File: src/rtl/eca_regs_pkg.sv
// ============================================================================
// Module      : eca_regs_pkg
// Description : Shared register map, CTRL/STATUS bit positions and CFG_KM
//               field ranges for the ECA register responder.
// Revision    : 1.0 - initial release
// ============================================================================
`default_nettype none

package eca_regs_pkg;

    // Register addresses
    localparam int ADDR_CTRL    = 0;
    localparam int ADDR_STATUS  = 1;
    localparam int ADDR_CFG_KM  = 2;
    localparam int ADDR_SCRATCH = 3;

    // CTRL bits (write-only pulses, register reads as 0)
    localparam int CTRL_START_BIT  = 0;
    localparam int CTRL_SW_RST_BIT = 1;

    // STATUS bits
    localparam int STATUS_BUSY_BIT     = 0;  // read-only engine busy
    localparam int STATUS_DONE_BIT     = 1;  // sticky, write-1-to-clear
    localparam int STATUS_ADDR_ERR_BIT = 2;  // sticky, write-1-to-clear

    // CFG_KM fields
    localparam int CFG_K_LSB = 0;
    localparam int CFG_K_MSB = 7;
    localparam int CFG_M_LSB = 8;
    localparam int CFG_M_MSB = 15;

endpackage : eca_regs_pkg

`default_nettype wire

File: src/rtl/eca_regs_rd_resp.sv
// ============================================================================
// Module      : eca_regs_rd_resp
// Description : Read-response FSM. Captures the read value in the request
//               cycle and presents it for one cycle with a valid pulse.
//               Back-to-back requests give back-to-back responses.
//               Optional macro ECA_REGS_RD_PIPE_EN adds one output register
//               stage (latency 2, throughput unchanged).
// Revision    : 1.0 - initial release
// ============================================================================
`default_nettype none

module eca_regs_rd_resp #(
    parameter int DATA_W = 32
) (
    input  logic              clk,
    input  logic              rst_n,
    input  logic              rd_req,
    input  logic [DATA_W-1:0] rd_data_in,
    output logic [DATA_W-1:0] regs_rd_data,
    output logic              regs_rd_data_val
);

    localparam logic [0:0] S_IDLE = 1'b0;
    localparam logic [0:0] S_RESP = 1'b1;

    logic [0:0]        r_state;
    logic [0:0]        w_state_next;
    logic [DATA_W-1:0] r_data;
    logic              w_val;
    logic [DATA_W-1:0] w_data;

    // State register
    always_ff @(posedge clk or negedge rst_n) begin
        if (!rst_n) begin
            r_state <= S_IDLE;
        end else begin
            r_state <= w_state_next;
        end
    end

    // Next state: any request (from IDLE or RESP) yields a RESP cycle
    always_comb begin
        w_state_next = S_IDLE;
        if (rd_req) begin
            w_state_next = S_RESP;
        end
    end

    // Capture read value in the request cycle (read-before-write ordering)
    always_ff @(posedge clk or negedge rst_n) begin
        if (!rst_n) begin
            r_data <= '0;
        end else begin
            r_data <= rd_req ? rd_data_in : '0;
        end
    end

    // Outputs: data is forced to zero outside a response cycle
    always_comb begin
        w_val  = (r_state == S_RESP);
        w_data = '0;
        if (r_state == S_RESP) begin
            w_data = r_data;
        end
    end

`ifdef ECA_REGS_RD_PIPE_EN
    logic              r_pipe_val;
    logic [DATA_W-1:0] r_pipe_data;

    // Extra output stage; async reset still kills an in-flight response
    always_ff @(posedge clk or negedge rst_n) begin
        if (!rst_n) begin
            r_pipe_val  <= 1'b0;
            r_pipe_data <= '0;
        end else begin
            r_pipe_val  <= w_val;
            r_pipe_data <= w_data;
        end
    end

    assign regs_rd_data_val = r_pipe_val;
    assign regs_rd_data     = r_pipe_data;
`else
    assign regs_rd_data_val = w_val;
    assign regs_rd_data     = w_data;
`endif

endmodule : eca_regs_rd_resp

`default_nettype wire

File: src/rtl/eca_regs_responder.sv
// ============================================================================
// Module      : eca_regs_responder
// Description : Register file at the far end of the ECA host register IF.
//               CTRL pulses, STATUS (busy / sticky done / sticky addr_err),
//               CFG_KM (frozen while engine busy), SCRATCH and generic RW regs.
//               Macro ECA_REGS_RD_PIPE_EN selects read latency 2 (else 1).
// Revision    : 1.0 - initial release
// ============================================================================
`default_nettype none

module eca_regs_responder
    import eca_regs_pkg::*;
#(
    parameter int                      COMMON_REG_W = 32,
    parameter int                      NUM_REGS     = 16,
    parameter logic [COMMON_REG_W-1:0] SCRATCH_RST  = '0,
    localparam int                     REGS_ADDR_W  = $clog2(NUM_REGS)
) (
    input  logic                             clk,
    input  logic                             rst_n,
    input  logic                             regs_wr_req,
    input  logic [REGS_ADDR_W-1:0]           regs_wr_addr,
    input  logic [COMMON_REG_W-1:0]          regs_wr_data,
    input  logic                             regs_rd_req,
    input  logic [REGS_ADDR_W-1:0]           regs_rd_addr,
    output logic [COMMON_REG_W-1:0]          regs_rd_data,
    output logic                             regs_rd_data_val,
    input  logic                             eng_busy,
    input  logic                             eng_done,
    output logic                             ctrl_start,
    output logic                             ctrl_sw_rst,
    output logic [NUM_REGS*COMMON_REG_W-1:0] cfg_regs
);

    localparam logic [REGS_ADDR_W:0]    c_num_regs    = (REGS_ADDR_W+1)'(NUM_REGS);
    localparam logic [COMMON_REG_W-1:0] c_cfg_km_mask =
        (COMMON_REG_W'(1) << (CFG_M_MSB + 1)) - COMMON_REG_W'(1);

    logic                    w_wr_in_range;
    logic                    w_rd_in_range;
    logic                    w_wr_ctrl;
    logic                    w_wr_status;
    logic                    w_done_clr;
    logic                    w_err_clr;
    logic                    w_err_set;
    logic                    w_sticky_clr;
    logic                    r_ctrl_start;
    logic                    r_ctrl_sw_rst;
    logic                    r_busy;
    logic                    r_done;
    logic                    r_addr_err;
    logic [COMMON_REG_W-1:0] w_image [NUM_REGS];
    logic [COMMON_REG_W-1:0] w_rd_value;

    // Write/read address decode and STATUS event terms
    always_comb begin
        w_wr_in_range = ({1'b0, regs_wr_addr} < c_num_regs);
        w_rd_in_range = ({1'b0, regs_rd_addr} < c_num_regs);
        w_wr_ctrl     = regs_wr_req && (regs_wr_addr == REGS_ADDR_W'(ADDR_CTRL));
        w_wr_status   = regs_wr_req && (regs_wr_addr == REGS_ADDR_W'(ADDR_STATUS));
        w_done_clr    = w_wr_status && regs_wr_data[STATUS_DONE_BIT];
        w_err_clr     = w_wr_status && regs_wr_data[STATUS_ADDR_ERR_BIT];
        w_sticky_clr  = w_wr_ctrl && regs_wr_data[CTRL_SW_RST_BIT];
        w_err_set     = (regs_wr_req && !w_wr_in_range) ||
                        (regs_rd_req && !w_rd_in_range);
    end

    // CTRL pulses: high exactly the cycle after the CTRL write
    always_ff @(posedge clk or negedge rst_n) begin
        if (!rst_n) begin
            r_ctrl_start  <= 1'b0;
            r_ctrl_sw_rst <= 1'b0;
        end else begin
            r_ctrl_start  <= w_wr_ctrl && regs_wr_data[CTRL_START_BIT];
            r_ctrl_sw_rst <= w_sticky_clr;
        end
    end

    // STATUS: busy mirror; sticky bits where a set event beats any clear
    always_ff @(posedge clk or negedge rst_n) begin
        if (!rst_n) begin
            r_busy     <= 1'b0;
            r_done     <= 1'b0;
            r_addr_err <= 1'b0;
        end else begin
            r_busy     <= eng_busy;
            r_done     <= eng_done  || (r_done     && !w_done_clr && !w_sticky_clr);
            r_addr_err <= w_err_set || (r_addr_err && !w_err_clr  && !w_sticky_clr);
        end
    end

    assign w_image[ADDR_CTRL] = '0;

    always_comb begin
        w_image[ADDR_STATUS]                      = '0;
        w_image[ADDR_STATUS][STATUS_BUSY_BIT]     = r_busy;
        w_image[ADDR_STATUS][STATUS_DONE_BIT]     = r_done;
        w_image[ADDR_STATUS][STATUS_ADDR_ERR_BIT] = r_addr_err;
    end

    // Storage registers: CFG_KM, SCRATCH and the generic RW registers
    generate
        for (genvar i = ADDR_CFG_KM; i < NUM_REGS; i++) begin : g_rw_reg
            localparam logic [REGS_ADDR_W-1:0]  c_idx  = REGS_ADDR_W'(i);
            localparam logic [COMMON_REG_W-1:0] c_mask =
                (i == ADDR_CFG_KM) ? c_cfg_km_mask : '1;
            localparam logic [COMMON_REG_W-1:0] c_rst  =
                (i == ADDR_SCRATCH) ? SCRATCH_RST : '0;

            logic r_unused_lock;
            logic [COMMON_REG_W-1:0] r_val;
            logic                    w_wr_en;

            // CFG_KM is locked while the engine runs
            assign r_unused_lock = (i == ADDR_CFG_KM) && eng_busy;
            assign w_wr_en = regs_wr_req && (regs_wr_addr == c_idx) && !r_unused_lock;

            // Register update on an accepted write
            always_ff @(posedge clk or negedge rst_n) begin
                if (!rst_n) begin
                    r_val <= c_rst;
                end else if (w_wr_en) begin
                    r_val <= regs_wr_data & c_mask;
                end
            end

            assign w_image[i] = r_val;
        end

        for (genvar i = 0; i < NUM_REGS; i++) begin : g_flat
            assign cfg_regs[i*COMMON_REG_W +: COMMON_REG_W] = w_image[i];
        end
    endgenerate

    // Read mux sampled in the request cycle; out-of-range reads return 0
    always_comb begin
        w_rd_value = '0;
        if (w_rd_in_range) begin
            w_rd_value = w_image[regs_rd_addr];
        end
    end

    eca_regs_rd_resp #(
        .DATA_W (COMMON_REG_W)
    ) u_rd_resp (
        .clk              (clk),
        .rst_n            (rst_n),
        .rd_req           (regs_rd_req),
        .rd_data_in       (w_rd_value),
        .regs_rd_data     (regs_rd_data),
        .regs_rd_data_val (regs_rd_data_val)
    );

    assign ctrl_start  = r_ctrl_start;
    assign ctrl_sw_rst = r_ctrl_sw_rst;

endmodule : eca_regs_responder

`default_nettype wire
File: config.mk
export PLATFORM = ihp-sg13g2
export DESIGN_NAME = eca_regs_responder
export DESIGN_NICKNAME = d
export VERILOG_FILES = /design/src/rtl/eca_regs_pkg.sv /design/src/rtl/eca_regs_rd_resp.sv /design/src/rtl/eca_regs_responder.sv
export SDC_FILE = /design/constraint.sdc
export NUM_CORES = 1
export LEC_CHECK = 0
export ABC_AREA = 0
export BUFFER_PORTS_ARGS = -buffer_cell sg13g2_buf_2
export CAP_MARGIN = 5
export CORE_ASPECT_RATIO = 0.75
export CORE_MARGIN = 20
export CORE_UTILIZATION = 55
export DETAILED_ROUTE_END_ITERATION = 10
export GPL_TIMING_DRIVEN = 1
export PLACE_DENSITY = 0.86
export RECOVER_POWER = 50
export SETUP_SLACK_MARGIN = 0.4
export SLEW_MARGIN = 10
export SYNTH_ARGS = -nofsm -noshare
export SYNTH_HDL_FRONTEND = slang
export SYNTH_SLANG_ARGS = --single-unit
File: constraint.sdc
create_clock -name clk -period 1.3 [get_ports clk]
set_input_delay 0.065 -clock clk [delete_from_list [all_inputs] [get_ports clk]]
set_output_delay 0.065 -clock clk [all_outputs]
set_load 0.01 [all_outputs]
# After elaboration in Yosys (flattened, before gate mapping)
# Index checks and enable logic that the tools add are counted.
# classes
n_reduce_logical	31
muxes	6
eq_ne	15
n_lt_le_gt_ge	1
bitwise	1
# ops
cell	n
$bmux W32 S4	1
$mux W32	4
$eq A4 B4 Y1 const B	8
$logic_and A1 B1 Y1	25
$eq A4 B3 Y1 const B	4
$eq A4 B2 Y1 const B	2
$ge A5 B5 Y1 const B	1
$not A4 Y5	1
$eq A4 B1 Y1 const B	1
$logic_not A1 Y1	4
$logic_not A4 Y1	1
$logic_or A1 B1 Y1	1
$mux W1	1
# word_totals
reg_bits	470
out_inout_bits	547
input_bits	46
word_cells	75

# Depth between registers and ports, before layout
# Gate-level depths: netlist (run 1).
# depth
ltp_word	7
depth_mapped	8
ltp_nobuf	4

# By module
# From an unflattened synthesis (run 1), not the netlist that was laid out.
# unflattened
hier_cells	1559
area_unflattened_um2	40458.2
# by_module_without_submodules
mod	area_each_um2	n_inst	cells_per_inst	seq_area_each_um2
eca_regs_responder	38119.5	1	1456	21408.1
eca_regs_rd_resp	2338.8	1	103	1616.6

# Least setup slack after synthesis (run 1)
# OpenSTA, ideal clock, no wires.
# synth_timing
path_type	input-to-reg
from	input regs_rd_addr[2]
to	register u_rd_resp.r_data[18]
cell_stages	6
setup_ps	132
required_ps	1168
setup_slack_ps	401
n_path_buf	3
arrival_time_ps	766
cell_sequence	buf_8 > buf_8 > buf_4 > mux4_1 > o21ai_1 > a221oi_1
# synth_between
elab_chain_cells	5
# synth_lines
item	line	rtl
from (decl)	eca_regs_responder.sv:25	input logic [REGS_ADDR_W-1:0] regs_rd_addr,
$not A4 Y5 (not written as such)	eca_regs_responder.sv:139	w_rd_value = w_image[regs_rd_addr];
$bmux W32 S4	eca_regs_responder.sv:139	
$mux W32 (not written as such) (2 in a row)	eca_regs_responder.sv:139	
$mux W32	eca_regs_rd_resp.sv:54	r_data <= rd_req ? rd_data_in : '0;
to (signal assigned)	eca_regs_rd_resp.sv:54	
to (decl)	eca_regs_rd_resp.sv:28	logic [DATA_W-1:0] r_data;
# Every way passes these cells. The select of a mux whose other input is x is not followed.
# A chain may end at the register's enable or synchronous reset.

# Final worst setup path (run 1)
# layout_timing
from	input regs_wr_addr[1]
to	register g_rw_reg[11].r_val[6]
# layout_between
elab_chain_cells	2
# layout_lines
item	line	rtl
from (decl)	eca_regs_responder.sv:22	input logic [REGS_ADDR_W-1:0] regs_wr_addr,
$eq A4 B4 Y1	eca_regs_responder.sv:116	assign w_wr_en = regs_wr_req && (regs_wr_addr == c_idx) && !r_unused_lock;
$logic_and A1 B1 Y1	eca_regs_responder.sv:116	
to (signal assigned)	eca_regs_responder.sv:121	r_val <= c_rst;
to (signal assigned)	eca_regs_responder.sv:123	r_val <= regs_wr_data & c_mask;
to (decl)	eca_regs_responder.sv:111	logic [COMMON_REG_W-1:0] r_val;
# Every way passes these cells.

==> key figures, run 1 <==
Status
  • Status: finished with violations
  • Failing checks: max-fanout violations

Cells and area
  • Post-route core utilization: 0.6922
  • Most frequent cells in the layout: mux2_1 (457), dfrbpq_1 (433), buf_2 (405)
  • Final net count: 2404
  • Fraction of layout cells with a size suffix above 1: 0.2523
  • Area delta synth->final: 23.46%
  • Commonest non-fill, non-tap cell in the layout: mux2_1
  • Diode count: 0
  • Final cell count without fillers: 2362

CTS
  • Total CTS buffers: 76
  • CTS tree: built
  • Clk sinks: 470
  • Clock Tree Buf Depth: 3
  • Root buf cell: buf_16
  • Clock Latency Late Sink: 0.32 ns
  • Clock-pin slew on the worst setup and hold paths: 0.03 ns
  • H-tree depth: 4

Worst setup path
  • CP Capture Type: flop
  • Setup crit start kind: input pin
  • Worst EP required: 1.50 ns
  • Crit path kind: input pin to flop
  • Arr. time, crit path: approximately 1.4 ns
  • Crit-path cells: buf_1 > nand3_1 > nor2_1 > buf_1 > buf_1 > mux2_1
  • Largest fanout on the critical path: 8
  • CP max-delay cell: buf_1
  • CP peak stage delay: about 0.33 ns
  • Critical path's top delay family: buffers and inverters
  • R2R Setup Slk: 0.38 ns
  • Worst path bufs/invs: 3
  • CP most frequent cell: buf_1

Routing
  • Average wire per standard cell: 47.47 µm
  • Routed vias: ~16000
  • Drt via density: 6.892
  • 1st-iter DRT viols: slightly above 1000
  • First-pass detailed-route iteration total: 4
  • Antenna Nets Post-Route: 0
  • DRC violations left: 0
  • Final wirelength: 112100 µm

Timing
  • Slew Limit Fails: 0
  • RSZ-0062 raised after global routing: true
  • Actual slew at the worst max-slew pin: between 0.3 and 0.4 ns
  • Hold Slack: 0.08667 ns
  • Max frequency: 0.8478 GHz
  • Max-fanout violation count: 1
  • Skew final: 0.007745 ns
  • Slew headroom: 0.8446
  • Final Hold Viols: 0
  • Setup violators final: 0
  • Fin Setup TNS: 0 ns
  • Min Clock Period, post-route: 1.180 ns
  • Tcrit/Tclk final: 0.9074

Pwr
  • Max VDD drop: approximately 0.011 V
  • Lkg Pwr: around 1900 nW
  • Pwr Density: 935.3 nW/µm²
  • Tot Pwr: 46.65 mW

Floorplan
  • Initial Utilization: 0.5607
  • Core Area: 72050 µm²
  • Die width: roughly 350 µm
  • Cell Rows: between 60 and 70
  • Io pins: 593
  • Die area: 96960 µm²
  • Tap Cells: 0
  • DIE HEIGHT: 274.7 µm

Logic synthesis
  • Yosys warns: 1
  • FF+latch count, synth: 470
  • Cell count after synthesis: ~1600
  • Synth unique cells: 30
  • Post-synthesis sequential area ratio: 0.5700
  • Syn Area/Cell: 25.46 µm²
  • Mapped Area: 40400 µm²

Placement
  • RD Place Congestion: 0.6352
  • Cell total after placement: roughly 2200
  • Post-DP HPWL: 85020 µm
  • Input/output buffers: 515

GRT
  • Global-route usage over all layers: 0.1443
  • First-pass GRT wire length: between 150000 and 200000 µm
  • Largest net degree at the start of global routing: 17
  • Vias in the first global route: 16680
  • Grt ovf: 0
  • Initial antenna violation count: 0

Worst hold path
  • Worst hold-check path type: input pin to flop

Run
  • Max cap viols: 0
==> state kept, by name, indices dropped and copies added (netlist names) <==
register / cells
ctrl_sw_rst: 1
g_rw.r_val: 432
r_busy: 1
r_addr_err: 1
u_rd_resp.r_data: 32
ctrl_start: 1
r_done: 1
u_rd_resp.regs_rd_data_val: 1
==> area by class of cell <==
| cell class | instances | area, µm² |
|---|---|---|
| Timing Repair Buffer | 881 | 8250 |
| Fill cell | 2901 | 22180 |
| Multi-Input combinational cell | 849 | 14280 |
| Clock inverter | 1 | 7.258 |
| Inverter | 3 | 16.33 |
| Clock buffer | 81 | 3674 |
| Tie cell | 77 | 558.8 |
| Sequential cell | 470 | 23090 |
==> cells by family after synthesis <==
| group | after synthesis | synth area share |
|---|---|---|
| mux | 536 | 0.2798 |
| flops | 470 | 0.5700 |
| buf+inv | 267 | 0.07631 |
| simple gates | 224 | 0.04999 |
| compound gates | 89 | 0.02379 |
| other cells | 1 | 0.0001797 |
==> final timing paths <==
| kind | depth (start not counted) | to | startpoint |
|---|---|---|---|
| setup / recovery | 6 | g_rw_reg[11].r_val[6] | regs_wr_addr[1] |
| hold / removal | 3 | r_addr_err | regs_wr_addr[3] |
| setup reg to reg | 4 | u_rd_resp.r_data[1] | g_rw_reg[15].r_val[1] |
| hold reg to reg | 1 | g_rw_reg[3].r_val[11] | g_rw_reg[3].r_val[11] |
| max in group asynchronous | 4 | g_rw_reg[13].r_val[8] | rst_n |
| min in group asynchronous | 2 | u_rd_resp.r_data[14] | rst_n |
==> routing by layer <==
| layer | vias up | global-route usage | routed length, µm |
|---|---|---|---|
| Metal1 | 7499 | - | - |
| Metal2 | 8144 | 0.3443 | 55920 |
| Metal3 | 624 | 0.2346 | 50800 |
| Metal4 | 12 | 0.01021 | 5360 |
| Metal5 | - | 0 | 58 |
==> power by group <==
part / total (mW) / switching [mW] / internal, mW
clock: 13.6 / 4.51 / 9.05
sequential: 25.7 / 2.02 / 23.7
combinational: 7.40 / 3.45 / 3.95
total: 46.7 / 9.98 / 36.7
==> worst register-to-register path: stages, from the launching register on <==
cell      delay [ns]
dfrbpq_2        0.22
mux4_1          0.18
nand2b_1        0.07
o21ai_1         0.09
a221oi_1        0.20
==> metrics by stage <==
stage	instance area (µm²)	setup slack [ns]
CTS	50310	0.1959
global placement	45750	0.03326
finish	49880	0.1204
detailed placement	45750	0.01706
floorplan	40950	0.4012
global route	49880	0.09995
==> cell usage after synthesis (all sizes together) <==
master	instances	area [µm²]
a21o	1	12.70
a21oi	30	272.2
a221oi	22	319.3
a22oi	17	184.4
and2	36	326.6
buf	264	3066
dfrbpq	470	23020
inv	3	16.33
mux2	457	8292
mux4	79	3010
nand2	43	315.7
nand2b	49	460.9
nand3	27	244.9
nand3b	3	38.10
nand4	13	141.5
nor2	9	65.32
nor2b	22	210.5
nor3	5	59.88
nor4	1	10.89
o21ai	19	172.4
or2	16	145.2
tielo	1	7.258
==> what timing repair did <==
item / CTS / global route
pin swaps: 4 / 10
endpoints found under the setup margin: 87 / 56
hold buffers: 37 / 0
setup buffers: 12 / 6
endpoints found under the hold margin: 175 / 0
gates resized for setup: 35 / 32
(Power assumes the default switching activity.)
==> run 2: changes to the inputs <==
- CELL_PAD_IN_SITES_DETAIL_PLACEMENT: default -> 0
- CELL_PAD_IN_SITES_GLOBAL_PLACEMENT: default -> 1
- CORE_UTILIZATION: 55 -> 49
- CTS_BUF_LIST: default -> sg13g2_buf_4 sg13g2_buf_8 sg13g2_buf_16
- PLACE_DENSITY: 0.86 -> 0.91
==> run 2 against run 1 <==
The flow still finishes with violations (max-fanout violations). Hold slack worse by 0.019 ns. Sequential share of layout area is 0.075 points lower. Clock power hardly changed. Sequential power hardly changed. Largest power group unchanged. Sequential cell count stayed put. Wire length is 2.2% lower. Clock skew is 0.0017 ns lower. Via count is 2.8% lower. Combinational power is 2% lower. Register-to-register slack better by 0.05 ns. Non-clock buffer count is 21 lower.
==> key figures, run 2 (synthesis gave the netlist of run 1 again) <==
GRT
  • Initial antenna violation count: 0
  • Grt ovf: 0
  • Global-route usage over all layers: 0.1278
  • First-pass GRT wire length: 153300 µm
  • Vias in the first global route: roughly 16000
  • Largest net degree at the start of global routing: 17

Placement
  • Dpl ws: -0.02311 ns
  • Post-DP HPWL: between 80000 and 90000 µm
  • Input/output buffers: slightly above 500
  • Area of placed instances: about 46000 µm²
  • Cell total after placement: 2218
  • RD Place Congestion: 0.5585

Timing
  • Actual slew at the worst max-slew pin: 0.3814 ns
  • Slew headroom: 0.8479
  • Max frequency: 0.8907 GHz
  • Skew final: 0.006025 ns
  • RSZ-0062 raised after global routing: true
  • Min Clock Period, post-route: 1.123 ns
  • Fin Setup TNS: 0 ns
  • PnR worst setup slack: 0.1773 ns
  • Setup violators final: 0
  • Slew Limit Fails: 0
  • Hold Slack: roughly 0.068 ns
  • Max-fanout violation count: 1
  • Final Hold Viols: 0
  • Tcrit/Tclk final: 0.8636

Worst setup path
  • Largest fanout on the critical path: 8
  • Setup crit start kind: input pin
  • Crit path kind: input pin to flop
  • Worst path bufs/invs: 3
  • CP peak stage delay: 0.32 ns
  • Critical path's top delay family: buffers and inverters
  • Crit-path cells: buf_1 > nand2b_1 > nor2_1 > buf_1 > buf_1 > mux2_1
  • Arr. time, crit path: 1.32 ns
  • CP Capture Type: flop
  • CP max-delay cell: buf_1
  • Worst EP required: 1.50 ns
  • CP most frequent cell: buf_1

CTS
  • Clk sinks: 470
  • Clock Tree Buf Depth: 3
  • CTS tree: built
  • Clock-pin slew on the worst setup and hold paths: 0.02 ns
  • Clock Latency Late Sink: 0.32 ns
  • H-tree depth: 4
  • Root buf cell: buf_16
  • Total CTS buffers: 76

Cells and area
  • Diode count: 0
  • Fraction of layout cells with a size suffix above 1: 0.2512
  • FILL cells: 3747
  • Max reg flops: 432
  • Area delta synth->final: 23.41%
  • Final Instance Area: approximately 50000 µm²
  • Post-route core utilization: 0.6126
  • Reg with most FFs: g_rw.r_val
  • Top Registers: g_rw.r_val x432, u_rd_resp.r_data x32
  • Commonest non-fill, non-tap cell in the layout: dfrbpq_1
  • Final cell count without fillers: 2341
  • Most frequent cells in the layout: dfrbpq_1 (459), mux2_1 (457), buf_2 (420)
  • Final net count: 2383

Pwr
  • Logic gate share of total power: 0.156
  • Sw Share: 0.2103
  • Clock share of power: 0.292
  • Sequential Power Share: 0.552
  • Pwr Density: 930.7 nW/µm²
  • Tot Pwr: 46.40 mW
  • Int Pwr: roughly 37 mW
  • Lkg Pwr: around 2400 nW
  • NetSw: 9.757 mW
  • Max VDD drop: 0.01195 V

Floorplan
  • Io pins: 593
  • Tap Cells: 0
  • Initial Utilization: 0.4964
  • Cell Rows: 65
  • Die area: around 110000 µm²
  • Die width: between 300 and 400 µm
  • DIE HEIGHT: roughly 290 µm
  • Core Area: 81380 µm²

Run
  • Max cap viols: 0

Routing
  • DRC violations left: 0
  • Metal3 routed WL: about 45000 µm
  • Final wirelength: 109600 µm
  • Drt via density: 6.757
  • First-pass detailed-route iteration total: 4
  • Metal4 wire len: 3487 µm
  • DRT Metal2 WL: 60780 µm
  • Antenna Nets Post-Route: 0
  • Average wire per standard cell: approximately 47 µm
  • Routed vias: approximately 16000
  • 1st-iter DRT viols: 1051

Worst hold path
  • Worst hold-check path type: input pin to flop

Status
  • Status: finished with violations
  • Failing checks: max-fanout violations
-- run 2: cell count changes in the layout (fill, tap and decap cells not counted), sizes merged --
| cell | before | now |
|---|---|---|
| buf | 925 | 904 |
-- run 2: worst min-delay path, stage by stage --
cell	delay (ns)
buf_2	0.09
nor4_1	0.09
a21oi_1	0.07
-- run 2: final timing paths --
path	startpoint	to	slack [ns]	depth (start not counted)
worst min-delay path	regs_wr_addr[3]	r_addr_err	0.07	3
worst max-delay path	regs_wr_addr[2]	g_rw_reg[10].r_val[29]	0.18	6
max in group asynchronous	rst_n	g_rw_reg[9].r_val[4]	0.20	4
worst min register to register	g_rw_reg[3].r_val[21]	g_rw_reg[3].r_val[21]	0.32	1
worst max register to register	g_rw_reg[15].r_val[24]	u_rd_resp.r_data[24]	0.43	4
min in group asynchronous	rst_n	g_rw_reg[9].r_val[15]	0.26	1
-- run 2: timing repair --
| item | CTS | global route |
|---|---|---|
| setup buffers | 3 | 1 |
| endpoints found under the hold margin | 169 | 0 |
| hold buffers | 37 | 0 |
| pin swaps | 3 | 6 |
| resized for setup | 26 | 17 |
| endpoints found under the setup margin | 48 | 69 |
-- run 2: final cells by class --
class	count	area, µm²	area share
inverters	3	16.33	0.0003275
repair buffers	860	8283	0.1661
multi-input cells	849	14270	0.2862
tie cells	77	558.8	0.01121
clock buffers	81	3674	0.07370
flip-flops and latches	470	23040	0.4622
clock inverters	1	7.258	0.0001456
-- run 2: power groups by stage --
stage          clock network, mW  logic [mW]  registers, mW
6_report                    13.5        7.26           25.6
3_5_place_dp                   0        7.33           25.7
2_1_floorplan                  0        3.20           25.5
3_3_place_gp                   0        7.20           25.6
4_1_cts                     13.5        7.49           25.6
5_1_grt                     14.0        7.75           25.8
-- run 2: layer usage --
| layer | track usage | part of all wire |
|---|---|---|
| Metal2 | 0.3312 | 0.55 |
| Metal3 | 0.1901 | 0.41 |
| Metal4 | 0.004105 | 0.032 |
| Metal5 | 0 | 0.000064 |
==> run 3: changes to the inputs <==
- CORE_UTILIZATION: 49 -> 46
- CTS_CLUSTER_DIAMETER: default -> 150
- PLACE_DENSITY: 0.91 -> 0.86
==> run 3 against run 2 <==
The flow still finishes with violations (max-fanout violations). Sequential cell count is the same. Total power is 0.16% higher. Cell count rose by 1.3%. Final area grew 0.21%. Hold slack improved by 0.013 ns. Combinational power increased by 1%. Die area increased by 5.7%. Clock skew fell by 0.0011 ns. Critical path type unchanged. Largest cell class unchanged. Highest routed layer unchanged.
==> key figures, run 3 (synthesis gave the netlist of run 1 again) <==
Status
  • Status: finished with violations
  • Failing checks: max-fanout violations

Cells and area
  • Final cell count without fillers: 2371
  • Area delta synth->final: 23.67%
  • Flip-flop and latch area: approximately 23000 µm²
  • Most frequent cells in the layout: buf_2 (466), dfrbpq_1 (458), mux2_1 (457)
  • Reg with most FFs: g_rw.r_val
  • FILL cells: 4197
  • Final net count: 2413
  • Top Registers: g_rw.r_val x432, u_rd_resp.r_data x32
  • Multi-input gate area: 14290 µm²
  • Diode count: 0
  • Fraction of layout cells with a size suffix above 1: 0.2674
  • Commonest non-fill, non-tap cell in the layout: buf_2
  • Max reg flops: ~430
  • Post-route core utilization: 0.5772
  • Final Instance Area: between 40000 and 50000 µm²

Routing
  • Routed vias: 15820
  • DRC violations left: 0
  • Final wirelength: 112000 µm
  • 1st-iter DRT viols: 1040
  • First-pass detailed-route iteration total: 4
  • Antenna Nets Post-Route: 0
  • Average wire per standard cell: 47.24 µm
  • Drt via density: 6.671

Placement
  • Post-DP HPWL: 88030 µm
  • Input/output buffers: 515
  • Cell total after placement: 2239
  • RD Place Congestion: roughly 0.57
  • Area of placed instances: approximately 46000 µm²

GRT
  • First-pass GRT wire length: 156400 µm
  • Vias in the first global route: between 15000 and 20000
  • Initial antenna violation count: 0
  • GR peak layer: Metal2
  • Global-route usage over all layers: 0.1237
  • Grt ovf: 0
  • Largest net degree at the start of global routing: 17
  • Metal4 Use GR: 0.004296
  • GR Metal3 Demand/Resource: 0.1883
  • Metal2 Use GR: 0.3155

Timing
  • Final Hold Viols: 0
  • Setup violators final: 0
  • Min Clock Period, post-route: about 1.2 ns
  • Max frequency: roughly 0.85 GHz
  • Actual slew at the worst max-slew pin: 0.4423 ns
  • Skew final: 0.004893 ns
  • RSZ-0062 raised after global routing: true
  • Slew headroom: 0.8236
  • Max-fanout violation count: 1
  • Slew Limit Fails: 0
  • Tcrit/Tclk final: 0.9052

Worst hold path
  • Hold Path End: r_addr_err
  • Worst hold-check path type: input pin to flop
  • Hold Crit Depth: 4
  • Min-Delay Startpoint: regs_wr_req

CTS
  • Clock Latency Late Sink: roughly 0.31 ns
  • CTS tree: built
  • H-tree depth: 4
  • Total CTS buffers: 76
  • Clock Tree Buf Depth: 3
  • Root buf cell: buf_16
  • Clock-pin slew on the worst setup and hold paths: 0.02 ns
  • Clk sinks: 470

Floorplan
  • Tap Cells: 0
  • Die width: 382.2 µm
  • DIE HEIGHT: 296.6 µm
  • Core Area: 86550 µm²
  • Initial Utilization: 0.4667
  • Io pins: 593
  • Die area: 113400 µm²
  • Cell Rows: 67

Worst setup path
  • Crit path kind: input pin to flop
  • R2R Setup Slk: 0.42 ns
  • End of the worst register-to-register path: u_rd_resp.r_data[0]
  • Setup crit start kind: input pin
  • Worst reg2reg path depth: 3
  • Largest fanout on the critical path: 8
  • CP Capture Type: flop
  • Arr. time, crit path: 1.37 ns
  • R2R Path Start: g_rw_reg[11].r_val[0]
  • Worst EP required: 1.49 ns

Pwr
  • Tot Pwr: approximately 46 mW
  • Clock share of power: 0.292
  • Lkg Pwr: 2722 nW
  • Int Pwr: approximately 37 mW
  • Logic gate share of total power: 0.158
  • Sequential Power Share: 0.551
  • Pwr Density: between 900 and 1000 nW/µm²
  • Sw Share: 0.2105
  • Max VDD drop: approximately 0.02 V
  • NetSw: 9.783 mW

Run
  • Max cap viols: 0
==> run 3: cell count changes in the layout (fill, tap and decap cells not counted), sizes merged <==
cell	delta
buf	+28
dlygate4sd3	+2
==> run 3: power by group through the flow <==
stage               combinational [mW]  sequential [mW]  clock (mW)
floorplan                         3.20             25.5           0
global placement                  7.29             25.6           0
detailed placement                7.38             25.7           0
CTS                               7.51             25.5        13.5
global route                      7.81             25.8        14.0
finish                            7.33             25.6        13.6
==> run 3: critical path, cell delays in order <==
cell and delay [ns]:
buf_1 0.11, nand2b_1 0.18, nor3_1 0.16, buf_1 0.31, buf_2 0.32, mux2_1 0.22
==> run 3: timing repair <==
action                                  4_1_cts  5_1_grt
endpoints found under the setup margin       52       53
setup buffers                                 4        7
hold buffers                                 39        0
pin swaps                                     3        7
resized for setup                            22       27
hold endpoints to repair                    179        0
==> run 3: final cells by class <==
| type | instances | area share |
|---|---|---|
| Clock buffer | 81 | 0.07354 |
| Tie cell | 77 | 0.01119 |
| Multi-Input combinational cell | 849 | 0.2860 |
| Sequential cell | 470 | 0.4613 |
| Timing Repair Buffer | 890 | 0.1675 |
| Inverter | 3 | 0.0003269 |
| Clock inverter | 1 | 0.0001453 |
==> run 3: worst max-delay path by stage <==
stage                                           from                    end  slack (ns)  depth (start not counted)
after detailed placement             regs_rd_addr[0]   u_rd_resp.r_data[26]       -0.25                          9
final                                regs_wr_addr[0]  g_rw_reg[4].r_val[24]        0.12                          6
after floorplan                      regs_rd_addr[2]   u_rd_resp.r_data[18]        0.40                          6
after global routing                 regs_wr_addr[0]  g_rw_reg[4].r_val[24]         0.1                          6
after CTS                 u_rd_resp.regs_rd_data_val       regs_rd_data[20]        0.19                          4
after global placement               regs_wr_addr[1]  g_rw_reg[13].r_val[3]        0.07                          6
==> run 3: metrics by stage <==
| stage | hold slack (ns) | worst slack [ns] | TNS [ns] |
|---|---|---|---|
| global placement | 0.1749 | 0.06507 | 0 |
| detailed placement | 0.1697 | -0.2483 | -3.659 |
| CTS | 0.03205 | 0.1911 | 0 |
| finish | 0.08077 | 0.1232 | 0 |
| global route | 0.05150 | 0.09646 | 0 |
| floorplan | 0.09723 | 0.4012 | 0 |
==> run 3: layer usage <==
layer,vias up,routed length [µm]
Metal1,7531,-
Metal2,7913,61660
Metal3,368,47050
Metal4,6,3272
Metal5,-,10
